$ cat src/rtl/mc_control_fsm.sv
// Multi-cycle control sequencer for the 16-bit CPU: steers PC, IR, memory,
// register file and ALU through FETCH/DECODE/EXEC/MEM/WB and counts retirements.
module mc_control_fsm #(
  parameter int unsigned OPC_W = 4,
  parameter int unsigned CNT_W = 16
) (
  input  logic             clk,
  input  logic             rst,
  input  logic [OPC_W-1:0] opcode,
  input  logic             zero,
  input  logic             mem_ready,
  output logic             pc_write,
  output logic [1:0]       pc_src,
  output logic             ir_write,
  output logic             i_or_d,
  output logic             mem_read,
  output logic             mem_write,
  output logic             reg_write,
  output logic             reg_dst,
  output logic             mem_to_reg,
  output logic             alu_src_a,
  output logic [1:0]       alu_src_b,
  output logic [1:0]       alu_op,
  output logic [2:0]       state,
  output logic             halted,
  output logic             illegal,
  output logic [CNT_W-1:0] retired
);

  localparam logic [2:0] S_FETCH  = 3'd0;
  localparam logic [2:0] S_DECODE = 3'd1;
  localparam logic [2:0] S_EXEC   = 3'd2;
  localparam logic [2:0] S_MEM    = 3'd3;
  localparam logic [2:0] S_WB     = 3'd4;
  localparam logic [2:0] S_HALT   = 3'd5;

  localparam logic [OPC_W-1:0] OP_RTYPE = OPC_W'(4'h0);
  localparam logic [OPC_W-1:0] OP_ADDI  = OPC_W'(4'h1);
  localparam logic [OPC_W-1:0] OP_LW    = OPC_W'(4'h4);
  localparam logic [OPC_W-1:0] OP_SW    = OPC_W'(4'h5);
  localparam logic [OPC_W-1:0] OP_BEQ   = OPC_W'(4'h8);
  localparam logic [OPC_W-1:0] OP_J     = OPC_W'(4'hC);
  localparam logic [OPC_W-1:0] OP_HALT  = OPC_W'(4'hF);

  logic [2:0]       state_q, state_d;
  logic [CNT_W-1:0] retired_q, retired_d;
  logic             halted_q, halted_d;
  logic             retire;

  always_ff @(posedge clk) begin
    if (rst) begin
      state_q   <= S_FETCH;
      retired_q <= '0;
      halted_q  <= 1'b0;
    end else begin
      state_q   <= state_d;
      retired_q <= retired_d;
      halted_q  <= halted_d;
    end
  end

  // Next state plus Mealy control outputs; strobes are squashed while rst is high.
  always_comb begin
    state_d    = state_q;
    retire     = 1'b0;
    pc_write   = 1'b0;
    pc_src     = 2'b00;
    ir_write   = 1'b0;
    i_or_d     = 1'b0;
    mem_read   = 1'b0;
    mem_write  = 1'b0;
    reg_write  = 1'b0;
    reg_dst    = 1'b0;
    mem_to_reg = 1'b0;
    alu_src_a  = 1'b0;
    alu_src_b  = 2'b00;
    alu_op     = 2'b00;
    illegal    = 1'b0;

    case (state_q)
      S_FETCH: begin
        mem_read  = 1'b1;
        alu_src_b = 2'b01;
        if (mem_ready) begin
          ir_write = 1'b1;
          pc_write = 1'b1;
          state_d  = S_DECODE;
        end
      end
      S_DECODE: begin
        alu_src_b = 2'b11;
        case (opcode)
          OP_J: begin
            pc_write = 1'b1;
            pc_src   = 2'b10;
            retire   = 1'b1;
            state_d  = S_FETCH;
          end
          OP_HALT:                                  state_d = S_HALT;
          OP_RTYPE, OP_ADDI, OP_LW, OP_SW, OP_BEQ:  state_d = S_EXEC;
          default: begin
            illegal = 1'b1;
            state_d = S_FETCH;
          end
        endcase
      end
      S_EXEC: begin
        alu_src_a = 1'b1;
        case (opcode)
          OP_RTYPE: begin
            alu_op  = 2'b10;
            state_d = S_WB;
          end
          OP_ADDI: begin
            alu_src_b = 2'b10;
            state_d   = S_WB;
          end
          OP_LW, OP_SW: begin
            alu_src_b = 2'b10;
            state_d   = S_MEM;
          end
          OP_BEQ: begin
            alu_op   = 2'b01;
            pc_src   = 2'b01;
            pc_write = zero;
            retire   = 1'b1;
            state_d  = S_FETCH;
          end
          default: state_d = S_FETCH;
        endcase
      end
      S_MEM: begin
        // The request is held unchanged until memory accepts it.
        i_or_d = 1'b1;
        if (opcode == OP_LW) begin
          mem_read = 1'b1;
          if (mem_ready) state_d = S_WB;
        end else begin
          mem_write = (opcode == OP_SW);
          if (mem_ready) begin
            retire  = (opcode == OP_SW);
            state_d = S_FETCH;
          end
        end
      end
      S_WB: begin
        reg_write  = 1'b1;
        reg_dst    = (opcode == OP_RTYPE);
        mem_to_reg = (opcode == OP_LW);
        retire     = 1'b1;
        state_d    = S_FETCH;
      end
      S_HALT:  state_d = S_HALT;
      default: state_d = S_FETCH;
    endcase

    if (rst) begin
      pc_write  = 1'b0;
      ir_write  = 1'b0;
      mem_read  = 1'b0;
      mem_write = 1'b0;
      reg_write = 1'b0;
    end
  end

  assign retired_d = retire ? retired_q + CNT_W'(1) : retired_q;
  assign halted_d  = (state_d == S_HALT);

  assign state   = state_q;
  assign halted  = halted_q;
  assign retired = retired_q;

endmodule

$ cat config.mk
export PLATFORM = ihp-sg13g2
export DESIGN_NAME = mc_control_fsm
export DESIGN_NICKNAME = d
export VERILOG_FILES = /design/src/rtl/mc_control_fsm.sv
export SDC_FILE = /design/constraint.sdc
export NUM_CORES = 1
export LEC_CHECK = 0
export ABC_AREA = 1
export BUFFER_PORTS_ARGS = -buffer_cell sg13g2_buf_2
export CELL_PAD_IN_SITES_DETAIL_PLACEMENT = 0
export CELL_PAD_IN_SITES_GLOBAL_PLACEMENT = 1
export CORE_ASPECT_RATIO = 0.8
export CORE_MARGIN = 24
export CORE_UTILIZATION = 42
export CTS_CLUSTER_SIZE = 6
export DETAILED_ROUTE_END_ITERATION = 6
export PLACE_DENSITY_LB_ADDON = 0.1
export SLEW_MARGIN = 0
export SYNTH_ARGS = -nofsm -noshare
export SYNTH_HDL_FRONTEND = slang
export SYNTH_SLANG_ARGS = --single-unit
export TNS_END_PERCENT = 100
$ cat constraint.sdc
create_clock -name clk -period 2.6 [get_ports clk]
set_clock_uncertainty 0.05 [all_clocks]
set_input_delay 0.52 -clock clk [delete_from_list [all_inputs] [get_ports clk]]
set_output_delay 0.52 -clock clk [all_outputs]
set_load 0.01 [all_outputs]
==> results of run 1 <==
[power by group through the flow]
stage               combinational (mW)  sequential, mW  clock [mW]
floorplan                       0.0199           0.425           0
global placement                0.0363           0.424           0
detailed placement              0.0366           0.425           0
CTS                             0.0367           0.419       0.147
global route                    0.0414           0.419       0.156
finish                          0.0370           0.420       0.139
[tightest hold or removal path, delay by kind of cell, from the launching register on]
kind | cells | cell delay [ns]
flip-flops | 1 | 0.20
AND/OR/NAND/NOR | 2 | 0.10
[Yosys cell counts]
cell type / number
nand2_1: 26
nor2_1: 24
inv_1: 21
dfrbpq_1: 20
nor3_1: 17
a21oi_1: 11
nor3_2: 9
nand3_1: 7
nand2_2: 5
buf_1: 4
inv_4: 3
nor2b_2: 3
xnor2_1: 3
inv_2: 2
nor2_2: 2
o21ai_1: 2
xor2_1: 2
nand4_1: 1
nor2b_1: 1
nor4_1: 1
nor4_2: 1
tiehi: 1
[kinds of logic (layout without fill, tap and decap cells)]
family / Yosys count / after routing / share of synthesized area
AND/OR/NAND/NOR: 97 / 97 / 0.3953
buffers and inverters: 30 / 79 / 0.08420
flip-flops: 20 / 20 / 0.4330
AO/OA/AOI/OAI: 13 / 13 / 0.05213
XOR/XNOR: 5 / 5 / 0.03208
other: 1 / 20 / 0.003208
[sequential cells by signal, indices dropped and copies added (netlist names)]
| signal | flops |
|---|---|
| halted | 1 |
| state | 3 |
| retired | 16 |
[stage by stage]
step / total power, mW / hold slack, ns
6_report: 0.5956 / 0.2749
5_1_grt: 0.6166 / 0.3051
4_1_cts: 0.6025 / 0.2819
3_5_place_dp: 0.4612 / 0.2709
3_3_place_gp: 0.4608 / 0.2647
2_1_floorplan: 0.4445 / 0.2683
[worst paths after layout]
path | startpoint | endpoint | slack [ns] | cells past startpoint
setup / recovery | opcode[0] | pc_write | 0.75 | 7
hold / removal | retired[6] | retired[6] | 0.27 | 2
setup reg to reg | state[2] | retired[9] | 1.03 | 12
hold reg to reg | retired[6] | retired[6] | 0.27 | 2
[routing by layer]
metal   up-vias  GRT usage  wire (um)
Metal3       13    0.07242       2117
Metal5        -          0          0
Metal1      661          -          -
Metal2      524     0.1250       2839
Metal4        0          0         50
[area by class of cell]
cell class / instances / area, um^2 / share of cell area
multi-input cells: 115 / 1085 / 0.3780
flip-flops and latches: 20 / 979.8 / 0.3413
repair buffers: 48 / 426.4 / 0.1485
inverters: 26 / 161.5 / 0.05626
tie cells: 20 / 145.2 / 0.05057
clock buffers: 5 / 72.58 / 0.02528
==> results.rst, run 1 <==
.. list-table::
   :header-rows: 1

   * - Metric
     - Value
   * - Std cell rows
     - 16
   * - Clock H-tree levels
     - 2
   * - Setup-violating endpoint count in the final report
     - 0
   * - Net switching power
     - about 0.095 mW
   * - Flip-flop and latch count after synthesis
     - 20
   * - Unrepaired setup endpoints after global routing
     - no
   * - Fraction of power spent switching nets
     - 0.1590
   * - All-layer global routing usage
     - 0.04749
   * - Max IR drop VDD
     - 0.001306 V
   * - Total die area
     - about 15000 um^2
   * - Router iterations before antenna repair
     - 4
   * - IO Pins
     - 44
   * - Setup fix buffers added after clock tree synthesis
     - 0
   * - Logic gate share of total power
     - 0.062
   * - Actual transition at the worst max-transition pin
     - 0.2447 ns
   * - Max-fanout violation count
     - 0
   * - Clock tree from TritonCTS
     - done
   * - Maximum number of pins on one net before global-route repair
     - 9
   * - Synth top area share
     - 0.4330
   * - Total placed cells including tap cells
     - ~230
   * - Remaining DRCs
     - 0
   * - Worst slack at placement
     - 0.7002 ns
   * - Die X-Extent
     - 130.1 um
   * - Routed wirelength normalized by instance count
     - 21.40 um
   * - Part of the total power dissipated in the clock network
     - 0.233
   * - Max Transition Viols Final
     - 0
   * - Final routed wirelength across all metal layers
     - 5007 um
   * - Number of unique standard cell types used by synthesis
     - 22
   * - CTS clk-pin slew, worst paths
     - 0.04 ns
   * - Initial core utilization
     - 0.4585
   * - Most common cell after layout, fill and taps aside
     - buf_2
   * - Initial antenna violation count
     - 0
   * - Worst hold path type
     - flop to flop
   * - Antenna Violating Nets Remaining
     - 0
   * - Power Density
     - 207.5 nW/um^2
   * - Crit path launch type
     - input port
   * - Power share of the sequential group
     - 0.704
   * - Cell at the root of the clock tree
     - buf_4
   * - Ant. Diodes
     - 0
   * - Final nets
     - 244
   * - Slew margin rel.
     - 0.9024
   * - Crit path largest cell delay
     - between 0.2 and 0.25 ns
   * - Cell-internal power
     - 0.5007 mW
   * - Die Span Y
     - about 110 um
   * - First-iteration detailed-routing DRC count
     - between 60 and 70
   * - Count of port buffers added during placement
     - 43
   * - Part of the Yosys area used for sequential elements
     - 0.4330
   * - Post-route cell area
     - 2870 um^2
   * - Cell type contributing the most total cell area after synthesis
     - dfrbpq_1
   * - Category of the worst setup path capture point
     - output pin
   * - Final non-filler cell total
     - approximately 230
   * - Vias in the first global route
     - 1208
   * - Setup Total Neg Slack
     - 0 ns
   * - Arrival time worst endpoint
     - 1.28 ns
   * - Commonest cells after routing, fill and taps aside
     - buf_2, nand2_1, nor2_1
   * - Final core utilization
     - 0.5816
   * - Required time at the worst-slack endpoint
     - 2.03 ns
   * - Worst Path Class, Setup
     - input port to output pin
   * - Resized Gates After CTS
     - 0
   * - Setup ws final
     - 0.7502 ns
   * - Mapped cell area
     - 2263 um^2
   * - CTS Hold Buffers Added
     - 0
   * - Vias/cell
     - 5.120
   * - Number of buffers and inverters on the critical path
     - 3
   * - Post-synthesis instance total
     - 166
   * - Max frequency
     - 540.6 MHz
   * - Max cap viols
     - 0
   * - Number of buffers created by CTS
     - 5
   * - Critical-path maximum fanout
     - 6
   * - Minimum clock period
     - 1.850 ns
   * - Sequence of cells on the critical path
     - buf_2 > inv_2 > nand2_1 > nor4_2 > nand2_1 > a21oi_1 > buf_2
   * - Leakage
     - 138.8 nW
   * - Delay-heaviest family, CP
     - simple AND/OR/NAND/NOR gates
   * - Hold violation count in the final report
     - 0
   * - Slowest CP cell
     - nor4_2
   * - Vias after detailed routing
     - roughly 1200
   * - Half-perimeter wire length of the detailed placement result
     - 4235 um
   * - Later-pin clock latency in the skew report
     - around 0.19 ns
   * - Fraction of layout instances using a drive strength above 1
     - 0.3120
   * - Wire length of the first global-routing pass
     - 7675 um
   * - Max Buffers Root-to-Sink
     - 2
   * - Result of the run
     - finished, final reports clean
   * - Final GP Congestion
     - 0.4675
   * - Fraction of the cycle the final worst path needs
     - 0.7115
   * - Sum of overflow across all layers after global routing
     - 0
   * - Clock sink count
     - 20
   * - Fill count
     - 290
   * - Yosys warning count
     - 1
   * - Largest cells by area after synthesis
     - dfrbpq_1, nand2_1, nor2_1, nor3_1, nor3_2
   * - Core ar.
     - 4935 um^2
   * - Tapcells
     - 0
   * - Post-synthesis area per instance
     - 13.63 um^2
   * - Area growth from synthesis to final layout
     - 26.86%
   * - Placement Cell Area
     - 2798 um^2
No activity file was read; power rests on OpenSTA's default activity.
==> run 2: changes to the inputs <==
--- a/config.mk
+++ b/config.mk
@@ -11,7 +11,7 @@
 export CELL_PAD_IN_SITES_GLOBAL_PLACEMENT = 1
 export CORE_ASPECT_RATIO = 0.8
 export CORE_MARGIN = 24
-export CORE_UTILIZATION = 42
+export CORE_UTILIZATION = 35
 export CTS_CLUSTER_SIZE = 6
 export DETAILED_ROUTE_END_ITERATION = 6
 export PLACE_DENSITY_LB_ADDON = 0.1
==> constraint.sdc (replaced) <==
create_clock -name clk -period 1.6 [get_ports clk]
set_clock_uncertainty 0.05 [all_clocks]
set_input_delay 0.32 -clock clk [delete_from_list [all_inputs] [get_ports clk]]
set_output_delay 0.32 -clock clk [all_outputs]
set_load 0.01 [all_outputs]
==> results.rst, run 2 (same netlist as run 1, synthesis figures left out) <==
.. list-table::
   :header-rows: 1

   * - Metric
     - Value
   * - Number of flip-flops in the largest register
     - 16 (unchanged)
   * - Routed length on Metal3
     - 2020 um (-4.6%)
   * - Antenna Violating Nets Remaining
     - 0 (unchanged)
   * - Total placed cells including tap cells
     - 231 (+0.87%)
   * - Cell at the root of the clock tree
     - buf_4
   * - Max-fanout violation count
     - 0 (unchanged)
   * - Count of port buffers added during placement
     - 43 (unchanged)
   * - Clock tree from TritonCTS
     - done
   * - Router iterations before antenna repair
     - 4 (unchanged)
   * - All-layer global routing usage
     - 0.04273 (-0.004759)
   * - Critical-path maximum fanout
     - 4 (-2)
   * - Crit path launch type
     - flop
   * - Tapcells
     - 0 (unchanged)
   * - Maximum number of pins on one net before global-route repair
     - 9 (unchanged)
   * - Max Transition Viols Final
     - 0 (unchanged)
   * - Max IR drop VDD
     - 0.002026 V (+55%)
   * - Std cell rows
     - 18 (+2)
   * - Unrepaired setup endpoints after global routing
     - no
   * - Max Used Layer
     - Metal4
   * - Hold violation count in the final report
     - 0 (unchanged)
   * - Ant. Diodes
     - 0 (unchanged)
   * - Delay-heaviest family, CP
     - simple AND/OR/NAND/NOR gates
   * - Metal4 routed WL
     - 168 um (+240%)
   * - Max cap viols
     - 0 (unchanged)
   * - Area growth from synthesis to final layout
     - 28.15%
   * - Leakage
     - 206.1 nW (+48%)
   * - Worst hold path type
     - input port to flop
   * - Worst Path Class, Setup
     - flop to flop
   * - Vias/cell
     - 4.987 (-2.6%)
   * - Arrival time worst endpoint
     - 1.47 ns (+0.19 ns)
   * - Fraction of the cycle the final worst path needs
     - 0.9094
   * - Fraction of layout instances using a drive strength above 1
     - 0.3067 (-0.005243)
   * - Total die area
     - 16540 um^2 (+12%)
   * - Vias in the first global route
     - 1249 (+3.4%)
   * - Number of buffers and inverters on the critical path
     - 1 (-2)
   * - Commonest cells after routing, fill and taps aside
     - buf_2, nand2_1, nor2_1
   * - Resized Gates After CTS
     - 0 (unchanged)
   * - Actual transition at the worst max-transition pin
     - 0.2099 ns (-0.03482 ns)
   * - Routed wirelength normalized by instance count
     - 20.87 um (-2.5%)
   * - Final GP Congestion
     - 0.4800 (+2.7%)
   * - Die X-Extent
     - 137.9 um (+6.0%)
   * - Sequence of cells on the critical path
     - nand2_1 > nor2b_2 > nand3_1 > nor3_2 > nand3_1 > buf_1 > nor3_2 > nand3_1 > nand2_1 > nand2_1 > a21oi_1
   * - Result of the run
     - finished, final reports clean
   * - Setup-violating endpoint count in the final report
     - 0 (unchanged)
   * - Later-pin clock latency in the skew report
     - 0.19 ns (about the same)
   * - Initial core utilization
     - 0.3705 (-0.08799)
   * - Required time at the worst-slack endpoint
     - 1.61 ns (-0.42 ns)
   * - Max Buffers Root-to-Sink
     - 2 (unchanged)
   * - Vias after detailed routing
     - 1187 (-0.92%)
   * - Final nets
     - 248 (+1.6%)
   * - Post-route cell area
     - 2899 um^2 (+1.0%)
   * - Category of the worst setup path capture point
     - flop
   * - Wire length of the first global-routing pass
     - 7776 um (+1.3%)
   * - Number of buffers created by CTS
     - 5 (unchanged)
   * - Slew margin rel.
     - 0.9163 (+0.01389)
   * - Final core utilization
     - 0.4747 (-0.1069)
   * - CTS Hold Buffers Added
     - 0 (unchanged)
   * - Most common cell after layout, fill and taps aside
     - buf_2
   * - Power Density
     - 332.7 nW/um^2 (+60%)
   * - Clock sink count
     - 20 (unchanged)
   * - Remaining DRCs
     - 0 (unchanged)
   * - IO Pins
     - 44 (unchanged)
   * - Setup Total Neg Slack
     - 0 ns (unchanged)
   * - Placement Cell Area
     - 2812 um^2 (+0.52%)
   * - Crit path largest cell delay
     - 0.22 ns (-0.02 ns)
   * - First-iteration detailed-routing DRC count
     - 41 (-34%)
   * - Half-perimeter wire length of the detailed placement result
     - 4245 um (+0.22%)
   * - Die Span Y
     - 119.9 um (+5.5%)
   * - Initial antenna violation count
     - 0 (unchanged)
   * - Final routed wirelength across all metal layers
     - 4967 um (-0.80%)
   * - CTS clk-pin slew, worst paths
     - 0.04 ns (about the same)
   * - Slowest CP cell
     - dfrbpq_1
   * - Setup fix buffers added after clock tree synthesis
     - 0 (unchanged)
   * - Core ar.
     - 6107 um^2 (+24%)
   * - Minimum clock period
     - 1.455 ns
   * - Sum of routed wire segments on Metal2
     - 2778 um (-2.1%)
   * - Max frequency
     - slightly below 700 MHz
   * - Sum of overflow across all layers after global routing
     - 0 (unchanged)
   * - Final non-filler cell total
     - 238 (+1.7%)
   * - Clock H-tree levels
     - 2 (unchanged)
==> run 2: cell types whose count changed in the layout (fill, tap and decap cells not counted), sizes merged <==
| cell | delta |
|---|---|
| buf | +4 |
==> run 2: worst register-to-register path, delay by kind of cell (launching register included) <==
| kind | cells | stage delay (ns) |
|---|---|---|
| buffers and inverters | 1 | 0.11 |
| and+or+nand+nor | 9 | 0.89 |
| DFF | 1 | 0.22 |
| AOI/OAI and AO/OA | 1 | 0.06 |
==> run 2: cell type report <==
type                            instances  area [um^2]
Fill cell                             394         3208
Inverter                               26        161.5
Multi-Input combinational cell        115         1085
Sequential cell                        20        979.8
Clock buffer                            5        72.58
Timing Repair Buffer                   52        455.4
Tie cell                               20        145.2
==> run 2: path summary, 6_finish.rpt <==
kind / startpoint / endpoint / slack [ns] / cells after the start
setup reg to reg: retired[0] / retired[15] / 0.14 / 11
setup / recovery: retired[0] / retired[15] / 0.14 / 11
hold reg to reg: retired[6] / retired[6] / 0.27 / 2
hold / removal: rst / retired[2] / 0.25 / 2
==> run 2: metal layers <==
metal / GRT usage / vias up
Metal1: - / 670
Metal2: 0.1107 / 498
Metal3: 0.06475 / 19
Metal4: 0.001997 / 0
Metal5: 0 / -
==> run 2: per-stage QoR <==
stage / setup WS [ns] / hold WS [ns] / power [mW]
after floorplan: 0.2115 / 0.2683 / 0.7223
after global placement: 0.1365 / 0.2607 / 0.7503
after detailed placement: 0.08009 / 0.2644 / 0.7506
after CTS: 0.1294 / 0.2405 / 0.9768
after global routing: 0.01013 / 0.2467 / 1.002
final: 0.1449 / 0.2459 / 0.9646
==> run 2: power breakdown <==
group / internal (mW) / switching (mW)
Combinational: 0.0206 / 0.0401
Sequential: 0.679 / 0.00289
Clock: 0.115 / 0.107
Total: 0.814 / 0.150
==> run 3: changes to the inputs <==
--- a/config.mk
+++ b/config.mk
@@ -9,7 +9,6 @@
 export BUFFER_PORTS_ARGS = -buffer_cell sg13g2_buf_2
 export CELL_PAD_IN_SITES_DETAIL_PLACEMENT = 0
 export CELL_PAD_IN_SITES_GLOBAL_PLACEMENT = 1
-export CORE_ASPECT_RATIO = 0.8
 export CORE_MARGIN = 24
 export CORE_UTILIZATION = 35
 export CTS_CLUSTER_SIZE = 6
==> results.rst, run 3 (same netlist as run 1, synthesis figures left out) <==
.. list-table::
   :header-rows: 1

   * - Metric
     - Value
   * - Result of the run
     - finished, final reports clean
   * - Area growth from synthesis to final layout
     - 28.15% (unchanged)
   * - Source of the critical timing path
     - state[0]
   * - Remaining DRCs
     - 0 (unchanged)
   * - Setup-violating endpoint count in the final report
     - 0 (unchanged)
   * - Crit path largest cell delay
     - 0.23 ns (about the same)
   * - Routed wirelength normalized by instance count
     - 20.96 um (+0.42%)
   * - CTS clk-pin slew, worst paths
     - 0.04 ns (about the same)
   * - Die X-Extent
     - 128.4 um (-6.9%)
   * - Sequence of cells on the critical path
     - inv_4 > nand3_1 > buf_4 > nor4_2 > nand2_1 > a21oi_1 > buf_2
   * - Reg2reg start
     - retired[1]
   * - Cell at the root of the clock tree
     - buf_4
   * - Most common cell after layout, fill and taps aside
     - buf_2
   * - Fraction of the cycle the final worst path needs
     - 0.9182 (+0.008816)
   * - Minimum clock period
     - 1.469 ns (+0.01411 ns)
   * - Final routed wirelength across all metal layers
     - 4967 um (unchanged)
   * - Routed length on Metal3
     - 2287 um (+13%)
   * - Number of buffers created by CTS
     - 5 (unchanged)
   * - Actual transition at the worst max-transition pin
     - 0.2025 ns (-0.007412 ns)
   * - Max Transition Viols Final
     - 0 (unchanged)
   * - Max-fanout violation count
     - 0 (unchanged)
   * - Max frequency
     - 680.6 MHz (-0.96%)
   * - Category of the worst setup path capture point
     - output pin
   * - All-layer global routing usage
     - 0.04331 (+0.0005793)
   * - Vias/cell
     - 4.924 (-1.3%)
   * - Count of port buffers added during placement
     - 43 (unchanged)
   * - Initial antenna violation count
     - 0 (unchanged)
   * - Vias in the first global route
     - 1218 (-2.5%)
   * - Setup ws final
     - 0.1308 ns (-0.01410 ns)
   * - Core ar.
     - 6060 um^2 (-0.77%)
   * - Sum of overflow across all layers after global routing
     - 0 (unchanged)
   * - Total placed cells including tap cells
     - 229 (-0.87%)
   * - Worst Path Class, Setup
     - flop to output pin
   * - Final nets
     - 247 (-0.40%)
   * - Total die area
     - 16490 um^2 (-0.29%)
   * - Worst hold path type
     - flop to flop
   * - Clock H-tree levels
     - 2 (unchanged)
   * - Std cell rows
     - 20 (+2)
   * - Max cap viols
     - 0 (unchanged)
   * - Die Span Y
     - 128.4 um (+7.1%)
   * - Smallest hold slack
     - 0.2753 ns (+0.02942 ns)
   * - First-iteration detailed-routing DRC count
     - 41 (unchanged)
   * - Fill count
     - 373 (-5.3%)
   * - Crit path launch type
     - flop
   * - Clock tree from TritonCTS
     - done
   * - Leakage
     - 207.8 nW (+0.80%)
   * - Required time at the worst-slack endpoint
     - 1.23 ns (-0.38 ns)
   * - Hold violation count in the final report
     - 0 (unchanged)
   * - IO Pins
     - 44 (unchanged)
   * - Final core utilization
     - 0.4784 (+0.003696)
   * - Number of flip-flops in the largest register
     - 16 (unchanged)
   * - Fraction of layout instances using a drive strength above 1
     - 0.3122 (+0.005514)
   * - Unrepaired setup endpoints after global routing
     - no
   * - Clock sink count
     - 20 (unchanged)
   * - Arrival time worst endpoint
     - 1.10 ns (-0.37 ns)
   * - Worst hold path startpoint
     - retired[2]
   * - Max Buffers Root-to-Sink
     - 2 (unchanged)
   * - Resized Gates After CTS
     - 0 (unchanged)
   * - Half-perimeter wire length of the detailed placement result
     - 4170 um (-1.8%)
   * - Slowest CP cell
     - dfrbpq_1
   * - Sum of routed wire segments on Metal2
     - 2584 um (-7.0%)
   * - Placement Cell Area
     - 2798 um^2 (-0.52%)
   * - Power Density
     - 334.7 nW/um^2 (+0.60%)
   * - Final GP Congestion
     - 0.5370 (+12%)
   * - Tapcells
     - 0 (unchanged)
   * - Later-pin clock latency in the skew report
     - 0.19 ns (about the same)
   * - Metal4 routed WL
     - 96 um (-43%)
   * - Ant. Diodes
     - 0 (unchanged)
   * - Router iterations before antenna repair
     - 4 (unchanged)
   * - Post-route cell area
     - 2899 um^2 (unchanged)
   * - Max IR drop VDD
     - 0.004698 V (+130%)
   * - Initial core utilization
     - 0.3734 (+0.002884)
   * - Vias after detailed routing
     - 1167 (-1.7%)
   * - Slew margin rel.
     - 0.9192 (+0.002956)
   * - Total Power Consumption
     - 0.9704 mW (+0.60%)
   * - Setup Total Neg Slack
     - 0 ns (unchanged)
   * - Antenna Violating Nets Remaining
     - 0 (unchanged)
   * - Critical-path maximum fanout
     - 4 (unchanged)
   * - Maximum number of pins on one net before global-route repair
     - 9 (unchanged)
   * - Worst slack at placement
     - 0.07196 ns (-0.008124 ns)
   * - Final non-filler cell total
     - 237 (-0.42%)
   * - Commonest cells after routing, fill and taps aside
     - buf_2, nand2_1, nor2_1
   * - Wire length of the first global-routing pass
     - 7826 um (+0.64%)
run 3: changes by cell type in the layout (fill, tap and decap cells not counted):
cell and delta:
buf_4 +1, buf_1 -2
run 3: final cells by class:
class                      count  area [um^2]  share of cell area
multi-input combinational    115         1085              0.3742
sequential                    20        979.8              0.3379
timing repair buffer          51        455.4              0.1571
inverter                      26        161.5             0.05569
tie                           20        145.2             0.05006
clock buffer                   5        72.58             0.02503
run 3: final timing paths:
check	endpoint	slack [ns]	cells after the start
min	retired[2]	0.28	2
max reg2reg	retired[15]	0.20	11
max	pc_write	0.13	7
min reg2reg	retired[2]	0.28	2
run 3: routing by layer:
metal	track usage	vias to the layer above	part of all wire
Metal1	-	665	-
Metal2	0.1014	489	0.52
Metal3	0.07469	13	0.46
Metal4	0	0	0.019
Metal5	0	-	0
run 3: worst max-delay path, delay by kind of cell (launching register included):
kind | cells | cell delay (ns)
simple gates | 3 | 0.35
compound gates | 1 | 0.08
flops | 1 | 0.23
buf+inv | 3 | 0.25
run 3: what timing repair did:
action                                  CTS  global route
hold buffers                              0             0
endpoints found under the setup margin    0             3
setup buffers                             0             3
run 3: power by group:
part,switching (mW),internal (mW)
clock,0.113,0.115
sequential,0.00283,0.678
combinational,0.0400,0.0206
total,0.156,0.814
